<file path="src/rtl/monitor_alarme_usina_pkg.sv">
// Shared types and constants for the plant alarm blocks.
// Latency: n/a (declarations only).
// Backpressure: n/a (declarations only).
//
// Contents:
//   estado_canal_e     per-channel alarm state
//   clog2()            ceiling log2, usable in parameter expressions
//   default sample width and trip thresholds shared with other plant blocks
package pkg_usina;

  typedef enum logic [2:0] {
    NORMAL      = 3'd0,
    PENDENTE    = 3'd1,
    ATIVO       = 3'd2,
    RECONHECIDO = 3'd3,
    ATIVO_LIMPO = 3'd4
  } estado_canal_e;

  // Ceiling log2; returns 0 for values <= 1.
  function automatic int clog2(input int valor);
    int r;
    r = 0;
    while ((1 << r) < valor) r++;
    return r;
  endfunction

  localparam int         LARGURA_PADRAO     = 12;
  localparam int         HISTERESE_PADRAO   = 16;
  localparam logic [11:0] LIMIAR_TEMP_PADRAO = 12'd40;
  localparam logic [11:0] LIMIAR_PRES_PADRAO = 12'd7;
  localparam logic [11:0] LIMIAR_RAD_PADRAO  = 12'd1000;

endpackage

</file>
<file path="src/rtl/monitor_alarme_usina_canal.sv">
// One alarm channel: compare, hysteresis, persistence filter and latching state machine.
// Latency: trip pulse is combinational from the current sample; state is visible next cycle.
// Backpressure: none; every valid sample is consumed in the cycle it is presented.
//
// Ports:
//   clk, rst_n        clock, synchronous active-low reset
//   amostra_valida    sample qualifier; ack and inibir act regardless of it
//   amostra, limiar   sample and trip threshold
//   ack               operator acknowledge pulse
//   inibir            maintenance inhibit, forces NORMAL
//   estado            current state
//   disparo           this cycle's edge moves NORMAL/PENDENTE -> ATIVO
//   alarme            latched (ATIVO, RECONHECIDO, ATIVO_LIMPO)
//   sirene            unacknowledged (ATIVO, ATIVO_LIMPO)
module canal_alarme
  import pkg_usina::*;
#(
  parameter int   LARGURA   = 12,
  parameter int   PERSIST   = 4,
  parameter int   HISTERESE = 16,
  parameter logic MODO_GT   = 1'b0
) (
  input  logic               clk,
  input  logic               rst_n,
  input  logic               amostra_valida,
  input  logic [LARGURA-1:0] amostra,
  input  logic [LARGURA-1:0] limiar,
  input  logic               ack,
  input  logic               inibir,
  output estado_canal_e      estado,
  output logic               disparo,
  output logic               alarme,
  output logic               sirene
);

  localparam int CW  = (clog2(PERSIST + 1) < 1) ? 1 : clog2(PERSIST + 1);
  localparam int LW1 = LARGURA + 1;
  localparam logic [CW-1:0]  PERSIST_C = CW'(PERSIST);
  localparam logic [LW1-1:0] HIST_C    = LW1'(HISTERESE);

  estado_canal_e estado_q, estado_d;
  logic [CW-1:0] cnt_q, cnt_d;
  logic [CW-1:0] cnt_inc;
  logic [LW1-1:0] soma_hist;
  logic          acima;
  logic          limpo;

  assign acima = MODO_GT ? (amostra > limiar) : (amostra >= limiar);

  // One extra bit so amostra + HISTERESE cannot wrap; a threshold at or
  // below the margin therefore never reports clear.
  assign soma_hist = {1'b0, amostra} + HIST_C;
  assign limpo     = soma_hist < {1'b0, limiar};

  assign cnt_inc = cnt_q + CW'(1);

  always_comb begin
    estado_d = estado_q;
    cnt_d    = cnt_q;
    disparo  = 1'b0;
    if (inibir) begin
      estado_d = NORMAL;
      cnt_d    = '0;
    end else begin
      unique case (estado_q)
        NORMAL: begin
          if (amostra_valida && acima) begin
            if (PERSIST <= 1) begin
              estado_d = ATIVO;
              disparo  = 1'b1;
              cnt_d    = '0;
            end else begin
              estado_d = PENDENTE;
              cnt_d    = CW'(1);
            end
          end
        end
        PENDENTE: begin
          // Invalid cycles hold the count; only a valid non-over sample restarts it.
          if (amostra_valida) begin
            if (acima) begin
              if (cnt_inc >= PERSIST_C) begin
                estado_d = ATIVO;
                disparo  = 1'b1;
                cnt_d    = '0;
              end else begin
                cnt_d = cnt_inc;
              end
            end else begin
              estado_d = NORMAL;
              cnt_d    = '0;
            end
          end
        end
        ATIVO: begin
          if (ack && amostra_valida && limpo) estado_d = NORMAL;
          else if (ack)                       estado_d = RECONHECIDO;
          else if (amostra_valida && limpo)   estado_d = ATIVO_LIMPO;
        end
        RECONHECIDO: begin
          if (amostra_valida && limpo) estado_d = NORMAL;
        end
        ATIVO_LIMPO: begin
          // Returning over the limit re-arms the siren but is not a new trip.
          if (ack)                          estado_d = NORMAL;
          else if (amostra_valida && acima) estado_d = ATIVO;
        end
        default: begin
          estado_d = NORMAL;
          cnt_d    = '0;
        end
      endcase
    end
  end

  always_ff @(posedge clk) begin
    if (!rst_n) begin
      estado_q <= NORMAL;
      cnt_q    <= '0;
    end else begin
      estado_q <= estado_d;
      cnt_q    <= cnt_d;
    end
  end

  assign estado = estado_q;
  assign alarme = (estado_q == ATIVO) || (estado_q == RECONHECIDO) || (estado_q == ATIVO_LIMPO);
  assign sirene = (estado_q == ATIVO) || (estado_q == ATIVO_LIMPO);

endmodule

</file>
<file path="src/rtl/monitor_alarme_usina.sv">
// N-channel control-room alarm monitor with first-out capture, trip counter and siren.
// Latency: a trip appears on all outputs the cycle after the qualifying valid sample.
// Backpressure: none; samples are accepted every cycle amostra_valida is high.
//
// Ports:
//   clk, rst_n          clock, synchronous active-low reset
//   amostra_valida      samples valid this cycle
//   amostras, limiares  packed samples/thresholds, channel i at [i*LARGURA +: LARGURA]
//   ack                 operator acknowledge pulse, all channels
//   inibir              per-channel maintenance inhibit
//   alarme_canal        per-channel latched alarm
//   alarmeSonoroSC      siren, any channel unacknowledged
//   primeiro_canal      lowest index of the first trip since the last ack
//   primeiro_valido     primeiro_canal holds a captured value
//   contagem_disparos   saturating count of trips since reset
module monitor_alarme_usina
  import pkg_usina::*;
#(
  parameter int                  N_CANAIS     = 3,
  parameter int                  LARGURA      = 12,
  parameter int                  PERSIST      = 4,
  parameter int                  HISTERESE    = 16,
  parameter logic [N_CANAIS-1:0] MODO_GT      = N_CANAIS'(3'b001),
  parameter int                  LARGURA_CONT = 8,
  localparam int                 LARGURA_IDX  = (clog2(N_CANAIS) < 1) ? 1 : clog2(N_CANAIS)
) (
  input  logic                           clk,
  input  logic                           rst_n,
  input  logic                           amostra_valida,
  input  logic [N_CANAIS*LARGURA-1:0]    amostras,
  input  logic [N_CANAIS*LARGURA-1:0]    limiares,
  input  logic                           ack,
  input  logic [N_CANAIS-1:0]            inibir,
  output logic [N_CANAIS-1:0]            alarme_canal,
  output logic                           alarmeSonoroSC,
  output logic [LARGURA_IDX-1:0]         primeiro_canal,
  output logic                           primeiro_valido,
  output logic [LARGURA_CONT-1:0]        contagem_disparos
);

  // Sum width covers the counter plus up to 16 simultaneous trips.
  localparam int LS = LARGURA_CONT + 6;
  localparam logic [LS-1:0] CONT_MAX = {{6{1'b0}}, {LARGURA_CONT{1'b1}}};

  logic [N_CANAIS-1:0] disparo;
  logic [N_CANAIS-1:0] sirene;

  logic [LARGURA_IDX-1:0]  primeiro_canal_q, primeiro_canal_d;
  logic                    primeiro_valido_q, primeiro_valido_d;
  logic [LARGURA_CONT-1:0] contagem_q, contagem_d;

  logic [LARGURA_IDX-1:0] idx_disparo;
  logic [LS-1:0]          n_disparos;
  logic [LS-1:0]          soma_cont;

  for (genvar g = 0; g < N_CANAIS; g++) begin : g_canal
    estado_canal_e estado_g;

    canal_alarme #(
      .LARGURA   (LARGURA),
      .PERSIST   (PERSIST),
      .HISTERESE (HISTERESE),
      .MODO_GT   (MODO_GT[g])
    ) u_canal (
      .clk            (clk),
      .rst_n          (rst_n),
      .amostra_valida (amostra_valida),
      .amostra        (amostras[g*LARGURA +: LARGURA]),
      .limiar         (limiares[g*LARGURA +: LARGURA]),
      .ack            (ack),
      .inibir         (inibir[g]),
      .estado         (estado_g),
      .disparo        (disparo[g]),
      .alarme         (alarme_canal[g]),
      .sirene         (sirene[g])
    );
  end

  always_comb begin
    idx_disparo = '0;
    n_disparos  = '0;
    // Descending scan so the lowest tripping index wins.
    for (int i = N_CANAIS - 1; i >= 0; i--) begin
      if (disparo[i]) idx_disparo = LARGURA_IDX'(i);
    end
    for (int i = 0; i < N_CANAIS; i++) begin
      n_disparos = n_disparos + LS'(disparo[i]);
    end

    primeiro_canal_d  = primeiro_canal_q;
    primeiro_valido_d = primeiro_valido_q;
    // A trip in the ack cycle replaces the capture being cleared.
    if ((|disparo) && (!primeiro_valido_q || ack)) begin
      primeiro_canal_d  = idx_disparo;
      primeiro_valido_d = 1'b1;
    end else if (ack) begin
      primeiro_valido_d = 1'b0;
    end

    soma_cont  = LS'(contagem_q) + n_disparos;
    contagem_d = (soma_cont > CONT_MAX) ? {LARGURA_CONT{1'b1}} : LARGURA_CONT'(soma_cont);
  end

  always_ff @(posedge clk) begin
    if (!rst_n) begin
      primeiro_canal_q  <= '0;
      primeiro_valido_q <= 1'b0;
      contagem_q        <= '0;
    end else begin
      primeiro_canal_q  <= primeiro_canal_d;
      primeiro_valido_q <= primeiro_valido_d;
      contagem_q        <= contagem_d;
    end
  end

  assign alarmeSonoroSC    = |sirene;
  assign primeiro_canal    = primeiro_canal_q;
  assign primeiro_valido   = primeiro_valido_q;
  assign contagem_disparos = contagem_q;

endmodule

</file>
<file path="config.mk">
export PLATFORM = ihp-sg13g2
export DESIGN_NAME = monitor_alarme_usina
export DESIGN_NICKNAME = d
export VERILOG_FILES = /design/src/rtl/monitor_alarme_usina_pkg.sv /design/src/rtl/monitor_alarme_usina_canal.sv /design/src/rtl/monitor_alarme_usina.sv
export SDC_FILE = /design/constraint.sdc
export NUM_CORES = 1
export LEC_CHECK = 0
export ABC_AREA = 1
export BUFFER_PORTS_ARGS = -buffer_cell sg13g2_buf_2
export CELL_PAD_IN_SITES_DETAIL_PLACEMENT = 1
export CELL_PAD_IN_SITES_GLOBAL_PLACEMENT = 1
export CORE_MARGIN = 22
export CORE_UTILIZATION = 30
export CTS_BUF_LIST = sg13g2_buf_16
export DETAILED_ROUTE_END_ITERATION = 6
export GPL_TIMING_DRIVEN = 0
export PLACE_DENSITY = 0.61
export SKIP_LAST_GASP = 1
export SYNTH_ARGS = -nofsm -noshare
export SYNTH_HDL_FRONTEND = slang
export SYNTH_SLANG_ARGS = --single-unit
</file>
<file path="constraint.sdc">
create_clock -name clk -period 4.1 [get_ports clk]
set_clock_uncertainty 0.1 [all_clocks]
set_input_delay 0 -clock clk [delete_from_list [all_inputs] [get_ports clk]]
set_output_delay 0 -clock clk [all_outputs]
set_load 0.05 [all_outputs]
</file>
==> results of run 1 <==
## cells in the final DEF, fill, tap and decap left out, types with 2 or more instances in the layout
| cell | instances |
|---|---|
| inv_1 | 111 |
| buf_2 | 90 |
| nand2_1 | 65 |
| nor2_1 | 57 |
| a21oi_1 | 33 |
| o21ai_1 | 31 |
| nand2_2 | 29 |
| a22oi_1 | 26 |
| dfrbpq_1 | 26 |
| tiehi | 26 |
| nand2b_1 | 22 |
| nor3_1 | 21 |
| nand3_1 | 21 |
| xnor2_1 | 19 |
| nor2b_1 | 7 |
| a21oi_2 | 6 |
| nor2_2 | 5 |
| buf_1 | 5 |
| and2_1 | 5 |
| buf_16 | 5 |
| buf_4 | 4 |
| a221oi_1 | 4 |
| inv_2 | 4 |
| xor2_1 | 4 |
| and3_1 | 3 |
| nor4_2 | 2 |
| nand2b_2 | 2 |
| nor4_1 | 2 |
| nor2b_2 | 2 |
| nand4_1 | 2 |
| dlygate4sd3_1 | 2 |
## tightest hold or removal path: cells and delay by family
kind                   cells  cell delay, ps
AO/OA/AOI/OAI              1              30
buffers and inverters      1              60
AND/OR/NAND/NOR            2             110
## area by class of cell
class / count / share of cell area [%]
multi-input cells: 373 / 52.00
flip-flops and latches: 26 / 18.72
repair buffers: 93 / 12.59
inverters: 113 / 9.147
clock buffers: 5 / 3.333
tie cells: 26 / 2.773
plain buffers: 8 / 1.280
clock inverters: 2 / 0.1600
## power groups by stage
stage | registers (mW) | logic [mW] | clock network [mW]
finish | 0.358 | 0.186 | 0.255
global route | 0.358 | 0.211 | 0.271
CTS | 0.357 | 0.187 | 0.262
detailed placement | 0.360 | 0.185 | 0
global placement | 0.360 | 0.180 | 0
floorplan | 0.359 | 0.123 | 0
## flip-flops by register name, summed over array words and instances, names as in the netlist
signal / flops
g_canal.u_canal.estado: 9
contagem_disparos: 8
g_canal.u_canal.cnt_q: 6
primeiro_canal: 2
primeiro_valido: 1
## path summary, 6_finish.rpt
kind         slack, ps  cells past startpoint                                        end
min reg2reg        180                      2   g_canal[0].u_canal.cnt_q[1]$_SDFFE_PP0P_
min                  6                      4  g_canal[1].u_canal.estado[1]$_SDFFE_PP0P_
max               1710                     15            contagem_disparos[1]$_SDFF_PN0_
max reg2reg       1710                     15            contagem_disparos[1]$_SDFF_PN0_
## kinds of logic (layout without fill, tap and decap cells)
logic type	Yosys count	in the layout	synth area share [%]
flops	26	26	23.04
buf+inv	121	221	12.83
other cells	1	26	0.1313
xor+xnor	23	23	6.040
compound gates	101	101	18.46
simple gates	249	249	39.49
## metal layers
layer | GRT usage [%] | up-vias | wire length [um]
Metal1 | - | 1901 | -
Metal4 | 0 | 0 | 85
Metal2 | 14.93 | 1435 | 7685
Metal3 | 8.842 | 17 | 5707
Metal5 | 0 | - | 0
## stage by stage
step	worst slack, ps	hold slack (ps)	area (um2)
6_report	1714	5.566	6804
5_1_grt	1391	23.37	6804
4_1_cts	1680	1.154	6804
3_5_place_dp	1694	86.20	6534
3_3_place_gp	1726	81.01	6526
2_1_floorplan	2143	-12.58	5710
==> results_dict.tcl, run 1 <==
set metrics [dict create \
    hp-start "inibir[1]" \
    drt_pass1_iterations 4 \
    switching_share_pct 23.70 \
    io_pins 94 \
    grt_usage_pct 5.765 \
    seq_power_share_pct 44.8 \
    max_freq_mhz 419.2 \
    gp_congestion 0.4928 \
    worstMarginPinSlew_ps 276.7 \
    die-area_um2 32310 \
    drive_above_1_share_pct 23.53 \
    drc 0 \
    finalPower_mw 0.7978 \
    critical_path.most_common_cell "nand3_1" \
    cts_hold_buf 2 \
    ctsRootBufferMaster "buf_16" \
    status "finished, final reports clean" \
    fanout_violations 0 \
    cap_violations 0 \
    hp-class "input port to flip-flop" \
    vias_per_cell 5.190 \
    yosys_warnings 1 \
    avgRoutedWirePerCell_um 20.86 \
    placed_cells 637 \
    cts_setup_buffers 0 \
    cp.arrival_ps 2290 \
    yosysTopAreaCell "dfrbpq_1" \
    synth-seq-cells 26 \
    max_slew_margin_pct 88.96 \
    crit_slowest_cell "nand4_1" \
    numCtsBuffers 5 \
    antenna_found_initial 0 \
    p_sw_mw 0.1891 \
    slew_violations 0 \
    rows 35 \
    crit_chain "inv_1 > nor3_1 > inv_1 > nor3_1 > nand4_1 > nand2_2 > nand2_1 > nand2b_2 > nand3_1 > o21ai_1 > nand3_1 > nor3_2 > nand3_1 > buf_4 > a21oi_2" \
    tns_ps 0 \
    fin_nets 725 \
    path_buf_inv 3 \
    setup_violations 0 \
    multi_input_area_um2 3538 \
    taps 0 \
    min_period_ps 2386 \
    synthToLayoutAreaGrowth_pct 23.07 \
    hold_viol 0 \
    overflow 0 \
    netlist_top_cells_count "109 x inv_1, 65 x nand2_1, 57 x nor2_1" \
    wl_um 13480 \
    first_iter_violations 97 \
    clock_power_share_pct 31.9 \
    slowest_delay_ps 300 \
    dp.final_hpwl_um 11990 \
    ys_seq_area_share_pct 23.04 \
    clkSlewWorstSetupHoldPaths_ps 20 \
    fp.dieH_um 179.8 \
    dieWidth_um 179.8 \
    period_share_pct 58.19 \
    seqCellArea_um2 1274 \
    num-fill-cells 1456 \
    rsz0062_at_grt "no" \
    core_area_um2 17910 \
    first_global_vias 3713 \
    crit_type "flip-flop to flip-flop" \
    synth.area.top_cells "dfrbpq_1 23%, inv_1 11%, nand2_1 8.5%" \
    postRouteAntennaNets 0 \
    cp_max_fo 6 \
    cts_resized 0 \
    p_comb_share_pct 23.3 \
    grt_max_degree 9 \
    p_int_mw 0.6080 \
    tritoncts "built" \
    grt_pass1_wl_um 21990 \
    startpoint "g_canal[0].u_canal.estado[0]$_SDFFE_PP0P_" \
    port_buffers 90 \
    worst_setup_path_end_kind "flip-flop" \
    insertion_delay_ps 140 \
    antenna_cells 0 \
    power_density_nw_per_um2 117.2 \
    start_util_pct 30.87 \
    final_cells 646 \
    r2r-start "g_canal[0].u_canal.estado[0]$_SDFFE_PP0P_" \
    synth_top_area_share_pct 23.04 \
    ys.flop_type "dfrbpq_1" \
    power.leakage_nw 650.2 \
    syn_inst 521 \
    required_ps 4010 \
    synth_most_common_cell "inv_1" \
    cp-start-kind "flip-flop" \
    crit_family "simple AND/OR/NAND/NOR gates" \
    ctsLongestPathBuffers 2 \
    peakVddDrop_mv 1.242 \
    mappedNetlistArea_um2 5528 \
    cts_htree_levels 2 \
    cts.sinks 26 \
    synth_cell_types 33 \
    synth.avg_cell_area_um2 10.61 \
    vias 3353 \
    fin_util_pct 37.99 \
]
(Power assumes the default switching activity.)
==> inputs of run 2 (changes only) <==
- clock period: 4.1 -> 2.3 ns (I/O delays scaled with it)
==> results_dict.tcl, run 2 (synthesis gave the netlist of run 1 again) <==
set metrics [dict create \
    io_pins 94 \
    hp-class "input port to flip-flop" \
    dp.final_hpwl_um 11990 \
    avgRoutedWirePerCell_um 20.77 \
    peakVddDrop_mv 2.490 \
    antenna_cells 0 \
    worstMarginPinSlew_ps 235.3 \
    gp_congestion 0.4928 \
    p_int_mw 1.086 \
    slowest_delay_ps 210 \
    clkSlewWorstSetupHoldPaths_ps 20 \
    cp_max_fo 4 \
    antenna_found_initial 0 \
    first_iter_violations 81 \
    crit_type "flip-flop to flip-flop" \
    drt_pass1_iterations 4 \
    grt_max_degree 9 \
    insertion_delay_ps 140 \
    min_period_ps 2139 \
    start_util_pct 30.87 \
    cp.arrival_ps 2050 \
    fin_nets 738 \
    grt_pass1_wl_um 22010 \
    period_share_pct 92.99 \
    overflow 0 \
    crit_family "simple AND/OR/NAND/NOR gates" \
    required_ps 2210 \
    hold_viol 0 \
    status "finished, final reports clean" \
    wl_metal2_um 7866 \
    power.leakage_nw 642.6 \
    core_area_um2 17910 \
    ctsLongestPathBuffers 2 \
    drc 0 \
    final_cells 659 \
    finalPower_mw 1.425 \
    num-fill-cells 1454 \
    placed_cells 637 \
    rows 35 \
    first_global_vias 3722 \
    max_slew_margin_pct 90.62 \
    place_ws_ps -105.5 \
    vias_per_cell 5.149 \
    dr_wl_metal4_um 62 \
    taps 0 \
    vias 3393 \
    tritoncts "built" \
    p_comb_share_pct 23.5 \
    drive_above_1_share_pct 23.82 \
    postRouteAntennaNets 0 \
    cp-start-kind "flip-flop" \
    cts_htree_levels 2 \
    largest_reg_flops 9 \
    grt_usage_pct 5.768 \
    use_metal3_pct 8.853 \
    cap_violations 0 \
    grt_use_metal2_pct 14.93 \
    path_buf_inv 6 \
    cts.sinks 26 \
    numCtsBuffers 5 \
    final_common_cell "inv_1" \
    crit_chain "inv_1 > nor3_1 > inv_1 > nor3_2 > nand4_1 > buf_2 > nand2_2 > nand2_1 > nand2b_2 > nand3_1 > o21ai_1 > nand3_1 > buf_2 > nor3_2 > buf_1 > buf_1 > o21ai_1 > nor2_1" \
    crit_slowest_cell "dfrbpq_1" \
    ctsRootBufferMaster "buf_16" \
    seq_power_share_pct 44.7 \
    mostFrequentLayoutCells "111 x inv_1, 92 x buf_2, 65 x nand2_1, 57 x nor2_1, 33 x a21oi_1" \
    p_sw_mw 0.3380 \
    fp.dieH_um 179.8 \
    synthToLayoutAreaGrowth_pct 25.24 \
    die-area_um2 32310 \
    max_freq_mhz 467.5 \
    wl_um 13690 \
    dieWidth_um 179.8 \
    switching_share_pct 23.72 \
    metal4_usage_pct 0 \
    top_usage_layer "Metal2" \
    fanout_violations 0 \
    clock_power_share_pct 31.8 \
    fin_util_pct 38.66 \
    port_buffers 90 \
    dr_wl_metal3_um 5757 \
    setup_violations 0 \
    slew_violations 0 \
    worst_setup_path_end_kind "flip-flop" \
    power_density_nw_per_um2 205.8 \
    worst_slack_ps 161.1 \
]
run 2: changes by cell type in the layout (fill, tap and decap cells not counted), sizes merged:
| cell | previous run | this run |
|---|---|---|
| buf | 104 | 117 |
run 2: metrics by stage:
| step | hold slack, ps | area [um2] | TNS [ps] |
|---|---|---|---|
| floorplan | -12.58 | 5710 | 0 |
| global placement | 81.01 | 6526 | -400.5 |
| detailed placement | 86.20 | 6534 | -615.8 |
| CTS | 1.154 | 6820 | 0 |
| global route | 23.37 | 6924 | -275.3 |
| finish | 10.36 | 6924 | 0 |
run 2: final timing paths:
check,start,depth (start not counted),slack [ps],endpoint
max,g_canal[0].u_canal.estado[0]$_SDFFE_PP0P_,18,160,contagem_disparos[6]$_SDFFE_PN0P_
min,inibir[1],4,10,g_canal[1].u_canal.estado[1]$_SDFFE_PP0P_
max reg2reg,g_canal[0].u_canal.estado[0]$_SDFFE_PP0P_,18,160,contagem_disparos[6]$_SDFFE_PN0P_
min reg2reg,g_canal[0].u_canal.cnt_q[1]$_SDFFE_PP0P_,2,180,g_canal[0].u_canal.cnt_q[1]$_SDFFE_PP0P_
run 2: power groups by stage:
stage,Clock [mW],Combinational (mW),Sequential [mW]
floorplan,0,0.219,0.640
global placement,0,0.321,0.641
detailed placement,0,0.330,0.642
CTS,0.467,0.334,0.637
global route,0.483,0.380,0.638
finish,0.453,0.334,0.637
run 2: worst min-delay path: cells and delay by family:
family,cells,cell delay [ps]
AO/OA/AOI/OAI,1,40
buffers and inverters,1,60
AND/OR/NAND/NOR,2,110
run 2: what timing repair did:
item,4_1_cts,5_1_grt
pin swaps,2,5
endpoints found under the setup margin,7,8
setup buffers,2,11
endpoints found under the hold margin,5,0
gates resized for setup,0,2
hold buffers,2,0
run 2: routing by layer:
| metal | share of wire (%) | up-vias |
|---|---|---|
| Metal5 | 0 | - |
| Metal3 | 42 | 16 |
| Metal4 | 0.45 | 0 |
| Metal2 | 57 | 1453 |
| Metal1 | - | 1924 |
run 2: cell type report:
type / instances / area [um2] / share of cell area, %
buffer: 8 / 87.09 / 1.258
clock buffer: 5 / 226.8 / 3.276
clock inverter: 2 / 10.89 / 0.1572
inverter: 113 / 622.3 / 8.988
multi-input combinational: 373 / 3553 / 51.31
sequential: 26 / 1274 / 18.40
tie: 26 / 188.7 / 2.725
timing repair buffer: 106 / 961.6 / 13.89
==> inputs of run 3 (changes only) <==
- ABC_AREA: 1 -> unset
- CORE_UTILIZATION: 30 -> 35
- PLACE_DENSITY: 0.61 -> 0.68
==> results_dict.tcl, run 3 <==
set metrics [dict create \
    drc 0 \
    hold_viol 0 \
    first_global_vias 4361 \
    cts_htree_levels 2 \
    synth.avg_cell_area_um2 11.22 \
    max_freq_mhz 538.3 \
    cap_violations 0 \
    vias_per_cell 6.007 \
    dp.final_hpwl_um 13740 \
    place_ws_ps 304.7 \
    synth-seq-cells 26 \
    ys_seq_area_share_pct 20.24 \
    metal4_usage_pct 0.08707 \
    tns_ps 0 \
    cts_resized 0 \
    synth.area.top_cells "dfrbpq_1 20%, a21oi_1 9.1%, o21ai_1 8.5%" \
    yosys_warnings 1 \
    grt_usage_pct 6.936 \
    avgRoutedWirePerCell_um 24.01 \
    min_period_ps 1858 \
    worst_slack_ps 442.4 \
    crit_family "simple AND/OR/NAND/NOR gates" \
    final_common_cell "buf_2" \
    grt_max_degree 9 \
    yosysTopAreaCell "dfrbpq_1" \
    crit_slowest_cell "nand4_1" \
    rows 35 \
    num-fill-cells 1427 \
    port_buffers 82 \
    syn_inst 561 \
    vias 4115 \
    first_iter_violations 140 \
    path_buf_inv 1 \
    rsz0062_at_grt "no" \
    max_slew_margin_pct 83.37 \
    power_density_nw_per_um2 185.3 \
    period_share_pct 80.77 \
    largest_reg_flops 9 \
    insertion_delay_ps 140 \
    cp-start-kind "input port" \
    synth_top_area_share_pct 20.24 \
    grt_pass1_wl_um 26220 \
    start_util_pct 35.51 \
    setup_violations 0 \
    tritoncts "built" \
    antenna_cells 0 \
    cp_max_fo 6 \
    worst_setup_path_end_kind "flip-flop" \
    hp-class "input port to flip-flop" \
    power.leakage_nw 588.6 \
    crit_type "input port to flip-flop" \
    postRouteAntennaNets 0 \
    drive_above_1_share_pct 15.62 \
    use_metal3_pct 10.20 \
    top_usage_layer "Metal2" \
    fanout_violations 0 \
    grt_use_metal2_pct 18.47 \
    clkSlewWorstSetupHoldPaths_ps 20 \
    ys.flop_type "dfrbpq_1" \
    placed_cells 677 \
    netlist_top_cells_count "63 x a21oi_1, 59 x o21ai_1, 50 x inv_1" \
    fin_util_pct 42.54 \
    synth_most_common_cell "a21oi_1" \
    multi_input_area_um2 4523 \
    die-area_um2 31710 \
    synthToLayoutAreaGrowth_pct 19.78 \
    overflow 0 \
    mappedNetlistArea_um2 6292 \
    gp_congestion 0.5213 \
    fp.dieH_um 178.1 \
    critical_path.most_common_cell "nor4_1" \
    wl_um 16450 \
    drt_pass1_iterations 4 \
    cp.arrival_ps 1750 \
    mostFrequentLayoutCells "88 x buf_2, 63 x a21oi_1, 59 x o21ai_1, 52 x inv_1, 49 x nand2b_1" \
    fin_nets 764 \
    seqCellArea_um2 1274 \
    worstMarginPinSlew_ps 417.1 \
    crit_chain "buf_2 > xnor2_1 > nand3_1 > nor4_1 > nand4_1 > nand2_2 > mux2_1 > a221oi_1 > nor3_1 > nor4_1" \
    peakVddDrop_mv 5.196 \
    final_cells 685 \
    ctsRootBufferMaster "buf_16" \
    ctsLongestPathBuffers 2 \
    antenna_found_initial 0 \
    io_pins 94 \
    core_area_um2 17720 \
    status "finished, final reports clean" \
    required_ps 2190 \
    slowest_delay_ps 320 \
    synth_cell_types 36 \
    taps 0 \
    cts.sinks 26 \
    dieWidth_um 178.1 \
    numCtsBuffers 5 \
    slew_violations 0 \
]
## run 3: changes by cell type in the layout (fill, tap and decap cells not counted), sizes merged, moves of 18 or more
cell    before  now
a221oi       4   22
nor2        62   43
a21oi       39   67
inv        115   52
o21ai       31   59
a21o         1   19
nand2b      24   50
nand2       94   49
## run 3: through the flow
step | instance area (um2) | hold slack (ps) | total power [mW]
after floorplan | 6474 | 36.55 | 0.8239
after global placement | 7218 | 128.8 | 0.9217
after detailed placement | 7283 | 130.2 | 0.9344
after CTS | 7537 | 37.26 | 1.406
after global routing | 7537 | 49.57 | 1.461
final | 7537 | 43.53 | 1.396
## run 3: worst paths after layout
check,start,end,slack (ps),cells after the start
max reg2reg,g_canal[1].u_canal.estado[1]$_SDFFE_PP0P_,contagem_disparos[4]$_SDFF_PN0_,490,10
min reg2reg,contagem_disparos[6]$_SDFFE_PN0P_,contagem_disparos[6]$_SDFFE_PN0P_,210,2
max,amostras[34],g_canal[2].u_canal.estado[0]$_SDFFE_PP0P_,440,10
min,inibir[2],g_canal[2].u_canal.cnt_q[0]$_SDFFE_PP0P_,40,3
## run 3: repair_timing
item	CTS	global route
hold buffers	1	0
setup buffers	0	0
endpoints found under the hold margin	1	0
## run 3: kinds of logic (layout without fill, tap and decap cells)
kind of cell | count (synthesis) | after routing | share of synthesized area, %
AND/OR/NAND/NOR | 259 | 259 | 37.14
XOR/XNOR | 16 | 16 | 3.691
buffers and inverters | 76 | 175 | 7.757
AO/OA/AOI/OAI | 176 | 176 | 29.03
multiplexers | 7 | 7 | 2.019
other | 1 | 26 | 0.1153
flip-flops | 26 | 26 | 20.24
## run 3: layer usage
layer,vias to the layer above,wire (um)
Metal5,-,0
Metal4,0,147
Metal3,31,6797
Metal2,1870,9501
Metal1,2214,-
## run 3: area by class of cell
| cell class | instances | area share (%) |
|---|---|---|
| flip-flops and latches | 26 | 16.90 |
| inverters | 50 | 3.611 |
| plain buffers | 26 | 2.865 |
| tie cells | 26 | 2.504 |
| repair buffers | 92 | 10.95 |
| clock inverters | 2 | 0.1444 |
| multi-input cells | 458 | 60.01 |
| clock buffers | 5 | 3.009 |
## run 3: where the power goes
part	internal, mW	switching, mW
Clock	0.320	0.145
Sequential	0.620	0.00290
Combinational	0.136	0.172
## run 3: worst reg2reg max path, delay by kind of cell, from the launching register on
kind | cells | stage delay, ps
DFF | 1 | 160
buffers and inverters | 2 | 260
AOI/OAI and AO/OA | 4 | 600
and+or+nand+nor | 4 | 540
